[src/rtl/block_config_latches.sv]
// LUT configuration store: a MEM_SIZE-bit truth table loaded as one block on cclk, read out by addr.
// Optional macro CONFIG_READBACK_EN adds the config_out readback port.
module block_config_latches #(
  parameter int ADDR_BITS = 4,
  parameter int MEM_SIZE  = 2**ADDR_BITS
) (
  input  logic                 cclk,
  input  logic                 rst_n,
  input  logic                 cen,
  input  logic [MEM_SIZE-1:0]  config_in,
  input  logic [ADDR_BITS-1:0] addr,
  output logic                 out,
  output logic                 cfg_valid
`ifdef CONFIG_READBACK_EN
  ,
  output logic [MEM_SIZE-1:0]  config_out
`endif
);

  // The LUT mux indexes the full table, so the table must exactly fill the address space.
  if (MEM_SIZE != 2**ADDR_BITS) begin : g_bad_size
    $error("block_config_latches: MEM_SIZE must equal 2**ADDR_BITS");
  end

  logic [MEM_SIZE-1:0] mem;
  logic                loaded;

  always_ff @(posedge cclk or negedge rst_n) begin
    if (!rst_n) begin
      mem    <= '0;
      loaded <= 1'b0;
    end else if (cen) begin
      mem    <= config_in;
      loaded <= 1'b1;
    end
  end

  // Lookup is purely combinational so a new load shows up right after its edge.
  assign out       = mem[addr];
  assign cfg_valid = loaded;

`ifdef CONFIG_READBACK_EN
  assign config_out = mem;
`endif

endmodule

[config.mk]
export PLATFORM = asap7
export DESIGN_NAME = block_config_latches
export DESIGN_NICKNAME = d
export VERILOG_FILES = /design/src/rtl/block_config_latches.sv
export SDC_FILE = /design/constraint.sdc
export NUM_CORES = 1
export LEC_CHECK = 0
export ABC_AREA = 1
export BUFFER_PORTS_ARGS = -buffer_cell BUFx4_ASAP7_75t_R
export CORE_ASPECT_RATIO = 1.5
export CORE_MARGIN = 1
export CORE_UTILIZATION = 30
export CORNER = BC
export CTS_CLUSTER_DIAMETER = 10
export CTS_CLUSTER_SIZE = 8
export DETAILED_ROUTE_END_ITERATION = 7
export HOLD_SLACK_MARGIN = 15.0
export PLACE_DENSITY = 0.54
export SYNTH_ARGS = -nofsm -noshare
export SYNTH_HDL_FRONTEND = slang
export SYNTH_SLANG_ARGS = --single-unit
[constraint.sdc]
# times in ps, capacitances in fF
create_clock -name cclk -period 140 [get_ports cclk]
set_input_delay 28 -clock cclk [delete_from_list [all_inputs] [get_ports cclk]]
set_output_delay 28 -clock cclk [all_outputs]
set_load 2 [all_outputs]
==> results of run 1 <==
## stage by stage
step                area (µm²)  power, mW  hold WS [ps]  utilization  std cells
global placement          19.2      0.302          36.8        0.434        202
finish                    20.9      0.405          22.0        0.473        225
detailed placement        19.2      0.302          36.6        0.434        202
CTS                       20.9      0.409          21.1        0.473        225
floorplan                 14.3      0.250          11.1            -        108
global route              20.9      0.421          20.3        0.473        225
## worst max-delay path, delay by kind of cell (launching register included)
family                 cells  cell delay [ps]
AO/OA/AOI/OAI              2               23
buffers and inverters      1               13
AND/OR/NAND/NOR            3               30
flip-flops                 1               49
## sequential cells by signal, summed over array words and instances (netlist names)
| name | flops |
|---|---|
| mem | 16 |
| cfg_valid | 1 |
## routing by layer
layer / vias to the layer above / share of wire
M3: 37 / 0.48
M1: 423 / -
M4: 19 / 0.037
M2: 521 / 0.38
M6: 0 / 0
M5: 0 / 0.095
M7: - / 0
## cell type report
class                           count  area, µm²
Tap cell                           60       1.75
Inverter                            7      0.467
Timing Repair Buffer               59       5.29
Tie cell                           17      0.744
Sequential cell                    17       6.44
Fill cell                         266       23.3
Multi-Input combinational cell     61       5.92
Clock buffer                        4      0.292
## power breakdown
group	leakage (nW)	internal (mW)	switching [mW]
clock	0.174	0.0382	0.0558
combinational	7.55	0.0778	0.0597
sequential	1.99	0.161	0.0120
total	9.71	0.277	0.128
## cell usage in the layout, fill, tap and decap left out, drive strengths merged
| master | count |
|---|---|
| AND2 | 1 |
| AO21 | 17 |
| AOI21 | 12 |
| BUF | 63 |
| DFFASRHQN | 17 |
| INV | 7 |
| NAND2 | 8 |
| NOR2 | 18 |
| OAI21 | 4 |
| OR2 | 1 |
| TIEHI | 17 |
## cell usage after synthesis, types with 2 or more instances
library cell | count | area [µm²]
NOR2x1 | 18 | 1.57
AO21x1 | 17 | 1.49
DFFASRHQNx1 | 17 | 6.44
AOI21x1 | 12 | 1.40
NAND2x1 | 6 | 0.525
INVx1 | 5 | 0.219
OAI21x1 | 4 | 0.467
BUFx2 | 2 | 0.146
BUFx3 | 2 | 0.175
NAND2x2 | 2 | 0.292
## kinds of logic (layout without fill, tap and decap cells)
| family | after synthesis | after routing | synth area share |
|---|---|---|---|
| AOI/OAI and AO/OA | 33 | 33 | 0.247 |
| and+or+nand+nor | 28 | 28 | 0.189 |
| DFF | 17 | 17 | 0.474 |
| buffers and inverters | 13 | 70 | 0.0879 |
| other | 1 | 17 | 0.00322 |
## path summary, 6_finish.rpt
check                                    from        end  cells past startpoint
worst min-delay path            config_in[11]    mem[11]                      3
max in group asynchronous               rst_n     mem[7]                      3
worst max-delay path                  mem[12]        out                      6
min in group asynchronous               rst_n     mem[0]                      3
worst max register to register         mem[6]     mem[6]                      4
worst min register to register      cfg_valid  cfg_valid                      2
## repair_timing
action | in CTS | in global routing
setup endpoints to repair | 1 | 1
endpoints found under the hold margin | 33 | 0
pin swaps | 16 | 5
resized for setup | 2 | 0
hold buffers | 18 | 0
setup buffers | 1 | 0
==> summary.md, run 1 <==
| Metric | Value |
|---|---|
| Status | `finished with violations` |
| Failing checks | `setup timing` |
| Hold crit path type | `in -> reg` |
| Via density | `4.44` |
| Die Ht | `10.2 µm` |
| First-pass GRT wire length | `433 µm` |
| Worst setup margin | `-35.3 ps` |
| Asr flop ratio synth | `1.00` |
| Post-Syn Area | `13.6 µm²` |
| Global routing M3 resource utilization | `0.0896` |
| Fin crit share | `1.25` |
| WS Path Type | `reg -> out` |
| Clk root buf | `BUFx2` |
| Core area | `44.2 µm²` |
| Top FF cell, synth | `DFFASRHQNx1` |
| Synth-to-Final Area Change | `53.7%` |
| M4 usage | `0.00899` |
| Final global-route overflow total | `0` |
| Syn avg cell area | `0.148 µm²` |
| Warnings, synthesis | `1` |
| IO Count | `25` |
| Crit-path max FO | `2` |
| Net count reported at finish | `189` |
| Slew Limit Fails | `0` |
| Crit path DAT | `147 ps` |
| Port Buffers | `24` |
| Final TNS setup | `-35.3 ps` |
| # DRC | `0` |
| Slew HR | `0.784` |
| Slowest cell on crit path | `DFFASRHQNx1` |
| Max incr delay on CP | `49 ps` |
| Flops & latches, synth | `17` |
| RSZ-0062 raised after global routing | `true` |
| Gr usage total | `0.0440` |
| Initial DRC count | `34` |
| Synth unique cells | `17` |
| Crit-path most repeated cell | `NAND2x1` |
| Worst setup SP type | `register` |
| Final ANT Viol Nets | `0` |
| Cell chain of the critical path | `AOI21x1, OAI21x1, NAND2x1, NAND2x1, NAND2x2, BUFx6f` |
| Largest net degree at the start of global routing | `34` |
| M3 wire len | `115 µm` |
| Slew at the pin closest to its max-slew limit | `69.1 ps` |
| Vias in the first global route | `1112` |
| Leak Pwr | `9.71 nW` |
| Sequential area share after synthesis | `0.474` |
| DRT Wirelength | `242 µm` |
| Clock skew | `0 ps` |
| Pre-antenna DRT Iters | `3` |
| CTS Buf Count | `3` |
| Clock slew seen by the registers of the worst setup and hold paths | `21 ps` |
| Setup WS pre-CTS | `-23.0 ps` |
| M2 Use GR | `0.0869` |
| Clock Path Buffers | `2` |
| Avg WL per Cell | `1.08 µm` |
| Max Cap Viol | `0` |
| Max Clk Rate | `5700 MHz` |
| M4 wire length | `9 µm` |
| Mapped Cells | `92` |
| DIE AREA | `76.8 µm²` |
| Die width | `7.50 µm` |
| DP Wirelength | `193 µm` |
| H-Tree Depth | `1` |
| # diodes | `0` |
| Setup slack on the worst flop-to-flop path | `33 ps` |
| Routed vias | `1000` |
| CTS Sinks | `17` |
| WL M2 | `93 µm` |
| Top Usage Layer GRT | `M3` |
| Final setup viols | `1` |
| Global placer's final weighted congestion | `0.474` |
| Final Hold Vio Count | `0` |
| Initial Util | `0.308` |
| Min Clock Period, post-route | `175 ps` |
| FP Rows | `30` |
| Worst path required time | `112 ps` |
| Power per Cell Area | `19400 nW/µm²` |
| Clk Latency, worst-skew pair | `32 ps` |
| VDD IR max | `0.00508 V` |
| CTS tree | `built` |
| Ratio of cells with drive above 1 in the final layout | `0.418` |
| Crit end category | `output pin` |
(Power assumes the default switching activity.)
==> run 2: changes to the inputs <==
==> constraint.sdc (replaced) <==
# times in ps, capacitances in fF
create_clock -name cclk -period 207 [get_ports cclk]
set_input_delay 41.4 -clock cclk [delete_from_list [all_inputs] [get_ports cclk]]
set_output_delay 41.4 -clock cclk [all_outputs]
set_load 2 [all_outputs]
==> run 2 against run 1 <==
Hold slack got worse by 1.6 ps. First-iteration DRC count rose by 5.9%. Register-to-register slack improved by 89 ps. Worst setup slack improved by 43 ps. Critical path depth unchanged. Routed wire length down 2.9%. Die area unchanged. Clock skew stayed put. Cell count decreased by 15%. Largest power group unchanged. The run now ends clean.
==> summary.md, run 2 (synthesis results as in run 1) <==
| Metric | Value |
|---|---|
| Largest register by flop count | `mem` |
| Crit path max-delay family | `flip-flops` |
| Post-CTS Resized | `0 (-2)` |
| CTS Sinks | `17 (unchanged)` |
| Setup Buffers After CTS | `0 (-1)` |
| DRT Wirelength | `235 µm (-2.9%)` |
| IO Count | `25 (unchanged)` |
| CP Depth | `6 (unchanged)` |
| Most frequent cells in the layout | `BUFx4, NOR2x1, AO21x1, DFFASRHQNx1, TIEHIx1` |
| Pre-antenna DRT Iters | `2 (-1)` |
| Cell chain of the critical path | `NAND2x1, AOI21x1, AOI21x1, NAND2x1, NAND2x2, BUFx4` |
| Clk root buf | `BUFx2` |
| Max reg flops | `16 (unchanged)` |
| Ratio of cells with drive above 1 in the final layout | `0.267 (-0.151)` |
| Die Ht | `10.2 µm (unchanged)` |
| CTS Buf Count | `3 (unchanged)` |
| Via density | `4.63 (+4.1%)` |
| Avg WL per Cell | `1.23 µm (+14%)` |
| Crit-path max FO | `2 (unchanged)` |
| Cts hold-fix bufs | `1 (-17)` |
| Initial DRC count | `36 (+5.9%)` |
| DIE AREA | `76.8 µm² (unchanged)` |
| Max Clk Rate | `5010 MHz` |
| WS Path Type | `reg -> out` |
| # diodes | `0 (unchanged)` |
| Net count reported at finish | `155 (-18%)` |
| Worst setup SP type | `register` |
| Slowest cell on crit path | `DFFASRHQNx1` |
| Cell area after layout | `18.1 µm² (-13%)` |
| VDD IR max | `0.00416 V (-18%)` |
| R2R depth | `2 (-2)` |
| Slew HR | `0.797 (+0.0132)` |
| Crit path DAT | `158 ps (+11 ps)` |
| RSZ-0062 raised after global routing | `false` |
| Clock slew seen by the registers of the worst setup and hold paths | `22 ps (about the same)` |
| Hold crit path type | `in -> async` |
| Final setup viols | `0 (-1)` |
| Clock skew | `0 ps (unchanged)` |
| Slew at the pin closest to its max-slew limit | `64.8 ps (-4.23 ps)` |
| Final TNS setup | `0 ps (+35.3 ps)` |
| Worst Setup SP | `mem[9]` |
| Final ANT Viol Nets | `0 (unchanged)` |
| Port Buffers | `24 (unchanged)` |
| Max Cap Viol | `0 (unchanged)` |
| Global placer's final weighted congestion | `0.477 (+0.74%)` |
| Status | `finished, final reports clean` |
| Final Hold Vio Count | `0 (unchanged)` |
| Filler instances | `239 (-10%)` |
| Max incr delay on CP | `50 ps (+2 ps)` |
| Area after DPL | `17.8 µm² (-7.3%)` |
| Crit end category | `output pin` |
| Critical R2R Launch | `mem[8]` |
| FP Rows | `30 (unchanged)` |
| DP Wirelength | `191 µm (-1.1%)` |
| Min Clock Period, post-route | `200 ps` |
| Clk Latency, worst-skew pair | `32 ps (about the same)` |
| Gr usage total | `0.0411 (-0.00284)` |
| H-Tree Depth | `1 (unchanged)` |
| Fin crit share | `0.965` |
| Die width | `7.50 µm (unchanged)` |
| Commonest non-fill, non-tap cell in the layout | `BUFx4` |
| Final global-route overflow total | `0 (unchanged)` |
| Largest net degree at the start of global routing | `34 (unchanged)` |
| Clock Path Buffers | `2 (unchanged)` |
| Routed vias | `884 (-12%)` |
| Leak Pwr | `7.69 nW (-21%)` |
| Core area | `44.2 µm² (unchanged)` |
| Crit path buf inv count | `1 (unchanged)` |
| Vias in the first global route | `904 (-19%)` |
| Slew Limit Fails | `0 (unchanged)` |
| # DRC | `0 (unchanged)` |
| Synth-to-Final Area Change | `33.3%` |
| CTS tree | `built` |
| Initial Util | `0.308 (unchanged)` |
| Power per Cell Area | `13800 nW/µm² (-29%)` |
| Worst path required time | `166 ps (+54 ps)` |
| First-pass GRT wire length | `401 µm (-7.4%)` |
## run 2: cell types whose count changed in the layout (fill, tap and decap cells not counted)
cell    before  now
BUFx6f       1    0
BUFx4       23   24
BUFx2       22    5
BUFx3       17    0
## run 2: worst paths after layout
path	end	slack, ps
worst max-delay path	out	7
worst min-delay path	mem[0]	20
worst max register to register	mem[8]	121
worst min register to register	cfg_valid	48
max in group asynchronous	mem[2]	174
min in group cclk	mem[9]	23
## run 2: through the flow
stage	hold WS [ps]	std cells	util	setup WS (ps)	total power [mW]
after detailed placement	47.8	186	0.402	16.9	0.188
after CTS	20.5	191	0.411	6.54	0.251
final	20.4	191	0.411	7.34	0.251
after global routing	19.3	191	0.411	1.17	0.259
after floorplan	24.5	108	-	52.9	0.169
after global placement	48.1	186	0.402	17.3	0.188
## run 2: routing by layer
layer  vias up  routed length [µm]  global-route usage
M2         481                  88              0.0877
M4          16                  11             0.00847
M6           0                   0                   0
M5           0                  18              0.0256
M3          32                 116              0.0797
M1         355                   -                   -
M7           -                   0                   0
## run 2: layout make-up
| type | count | area [µm²] | share of cell area |
|---|---|---|---|
| clock buffers | 4 | 0.292 | 0.0161 |
| inverters | 7 | 0.467 | 0.0257 |
| multi-input cells | 61 | 5.92 | 0.326 |
| flip-flops and latches | 17 | 6.44 | 0.355 |
| well taps | 60 | 1.75 | 0.0965 |
| tie cells | 17 | 0.744 | 0.0410 |
| repair buffers | 25 | 2.52 | 0.139 |
## run 2: worst register-to-register path, stage delays in order (launching register included)
cell,delay [ps]
DFFASRHQNx1,50
NOR2x1,11
AO21x1,14
## run 2: report_power, final
group | switching (mW) | internal [mW] | total (mW)
Combinational | 0.0336 | 0.0329 | 0.0664
Sequential | 0.0100 | 0.109 | 0.119
Clock | 0.0395 | 0.0259 | 0.0654
Total | 0.0831 | 0.168 | 0.251
==> run 3: changes to the inputs <==
--- a/config.mk
+++ b/config.mk
@@ -16,6 +16,7 @@
 export DETAILED_ROUTE_END_ITERATION = 7
 export HOLD_SLACK_MARGIN = 15.0
 export PLACE_DENSITY = 0.54
+export SKIP_CTS_REPAIR_TIMING = 1
 export SYNTH_ARGS = -nofsm -noshare
 export SYNTH_HDL_FRONTEND = slang
 export SYNTH_SLANG_ARGS = --single-unit
==> constraint.sdc (replaced) <==
# times in ps, capacitances in fF
create_clock -name cclk -period 255 [get_ports cclk]
set_input_delay 51 -clock cclk [delete_from_list [all_inputs] [get_ports cclk]]
set_output_delay 51 -clock cclk [all_outputs]
set_load 2 [all_outputs]
==> run 3 against run 2 <==
Non-clock buffer count fell by 1. Routed wire length fell by 2.1%. Die area did not move. Critical path depth rose by 2. Count of clock-buffer cells in the layout did not move. Sequential share of layout area rose by 0.14 points. First-iteration DRC count fell by 2.8%. Clock power fell by 21%. Design area fell by 0.40%. Largest cell class unchanged.
==> summary.md, run 3 (synthesis results as in run 1) <==
| Metric | Value |
|---|---|
| Switching share of total power | `0.327 (-0.00468)` |
| Max incr delay on CP | `25 ps (-26 ps)` |
| Hold crit path type | `in -> async` |
| Cell area after layout | `18.1 µm² (-0.40%)` |
| Commonest non-fill, non-tap cell in the layout | `BUFx4` |
| M4 wire length | `8 µm (-27%)` |
| Vias in the first global route | `909 (+0.55%)` |
| Max reg flops | `16 (unchanged)` |
| Setup WS pre-CTS | `44.9 ps (+28.0 ps)` |
| Max Cap Viol | `0 (unchanged)` |
| Worst path required time | `204 ps (+38 ps)` |
| IO Count | `25 (unchanged)` |
| DP Wirelength | `192 µm (+0.42%)` |
| Routed vias | `869 (-1.7%)` |
| Pre-antenna DRT Iters | `2 (unchanged)` |
| CTS Sinks | `17 (unchanged)` |
| Leak Pwr | `7.65 nW (-0.57%)` |
| First-pass GRT wire length | `401 µm (unchanged)` |
| Core area | `44.2 µm² (unchanged)` |
| Net count reported at finish | `154 (-0.65%)` |
| Crit path DAT | `159 ps (about the same)` |
| Final ANT Viol Nets | `0 (unchanged)` |
| Via density | `4.57 (-1.2%)` |
| Crit-path max FO | `10 (+8)` |
| Die width | `7.50 µm (unchanged)` |
| WL M2 | `87 µm (-1.1%)` |
| Crit path buf inv count | `3 (+2)` |
| Ratio of cells with drive above 1 in the final layout | `0.262 (-0.00564)` |
| H-Tree Depth | `1 (unchanged)` |
| Power per Cell Area | `11200 nW/µm² (-19%)` |
| Slew at the pin closest to its max-slew limit | `64.7 ps (-0.144 ps)` |
| CTS tree | `built` |
| Max Clk Rate | `4760 MHz` |
| Slew HR | `0.798 (about the same)` |
| Crit path max-delay family | `buffers and inverters` |
| Int Power | `0.136 mW (-19%)` |
| Synth-to-Final Area Change | `32.8%` |
| Largest register by flop count | `mem` |
| Worst setup margin | `45.0 ps (+37.7 ps)` |
| Slew Limit Fails | `0 (unchanged)` |
| RSZ-0062 raised after global routing | `false` |
| Clk network pwr share | `0.256 (-0.005)` |
| FP Rows | `30 (unchanged)` |
| Port Buffers | `24 (unchanged)` |
| M3 wire len | `115 µm (-0.86%)` |
| Clock slew seen by the registers of the worst setup and hold paths | `21 ps (about the same)` |
| DRT Wirelength | `230 µm (-2.1%)` |
| Clock skew | `0 ps (unchanged)` |
| VDD IR max | `0.00283 V (-32%)` |
| Final Hold Vio Count | `0 (unchanged)` |
| # diodes | `0 (unchanged)` |
| Die Ht | `10.2 µm (unchanged)` |
| Final global-route overflow total | `0 (unchanged)` |
| Logic pwr share | `0.265 (about the same)` |
| Worst setup SP type | `input pin` |
| Clock Path Buffers | `2 (unchanged)` |
| Final TNS setup | `0 ps (unchanged)` |
| Cell chain of the critical path | `BUFx4, INVx11, AOI21x1, AOI21x1, OAI21x1, NAND2x2, NAND2x2, BUFx4` |
| Status | `finished, final reports clean` |
| Most frequent cells in the layout | `BUFx4, NOR2x1, AO21x1, DFFASRHQNx1, TIEHIx1` |
| Largest net degree at the start of global routing | `34 (unchanged)` |
| # DRC | `0 (unchanged)` |
| Avg WL per Cell | `1.21 µm (-1.6%)` |
| Fin crit share | `0.823` |
| WS Path Type | `in -> out` |
| DIE AREA | `76.8 µm² (unchanged)` |
| Crit end category | `output pin` |
| Slowest cell on crit path | `BUFx4` |
| Clk Latency, worst-skew pair | `32 ps (about the same)` |
| CTS Buf Count | `3 (unchanged)` |
| Clk root buf | `BUFx2` |
| Gr usage total | `0.0408 (-0.000377)` |
| Initial DRC count | `35 (-2.8%)` |
| Min Clock Period, post-route | `210 ps` |
| Global placer's final weighted congestion | `0.477 (about the same)` |
| Initial Util | `0.308 (unchanged)` |
| Area after DPL | `17.8 µm² (unchanged)` |
| Reg power frac | `0.479 (+0.005)` |
| Final setup viols | `0 (unchanged)` |
| Net switching power | `0.0659 mW (-21%)` |
==> run 3: cell types whose count changed in the layout (fill, tap and decap cells not counted), sizes merged <==
cell  delta
BUF      -1
==> run 3: final timing paths <==
kind | from | cells past startpoint | slack (ps) | to
min in group cclk | config_in[9] | 2 | 33 | mem[9]
hold / removal | rst_n | 1 | 18 | mem[15]
setup reg to reg | mem[8] | 2 | 170 | mem[8]
setup / recovery | addr[0] | 8 | 45 | out
max in group asynchronous | rst_n | 1 | 223 | mem[5]
hold reg to reg | cfg_valid | 2 | 48 | cfg_valid
==> run 3: metal layers <==
metal / share of wire / up-vias / track usage
M4: 0.035 / 16 / 0.00688
M2: 0.38 / 465 / 0.0901
M3: 0.50 / 35 / 0.0772
M7: 0 / - / 0
M6: 0 / 0 / 0
M1: - / 353 / -
M5: 0.078 / 0 / 0.0256
==> run 3: per-stage QoR <==
| step | util | power (mW) | hold WS, ps | instances |
|---|---|---|---|---|
| CTS | 0.409 | 0.204 | 18.5 | 190 |
| detailed placement | 0.402 | 0.153 | 47.9 | 186 |
| global route | 0.409 | 0.209 | 17.7 | 190 |
| finish | 0.409 | 0.202 | 18.1 | 190 |
| floorplan | - | 0.137 | 34.1 | 108 |
| global placement | 0.402 | 0.153 | 48.1 | 186 |
==> run 3: power groups by stage <==
stage / logic [mW] / clock network, mW / registers (mW)
after floorplan: 0.0395 / 0 / 0.0979
after global placement: 0.0534 / 0 / 0.0993
after detailed placement: 0.0539 / 0 / 0.0992
after CTS: 0.0540 / 0.0527 / 0.0969
after global routing: 0.0567 / 0.0553 / 0.0973
final: 0.0536 / 0.0517 / 0.0966
==> run 3: layout make-up <==
class | instances | area [µm²]
Fill cell | 243 | 26.1
Sequential cell | 17 | 6.44
Multi-Input combinational cell | 61 | 5.92
Timing Repair Buffer | 24 | 2.45
Tap cell | 60 | 1.75
Tie cell | 17 | 0.744
Inverter | 7 | 0.467
Clock buffer | 4 | 0.292
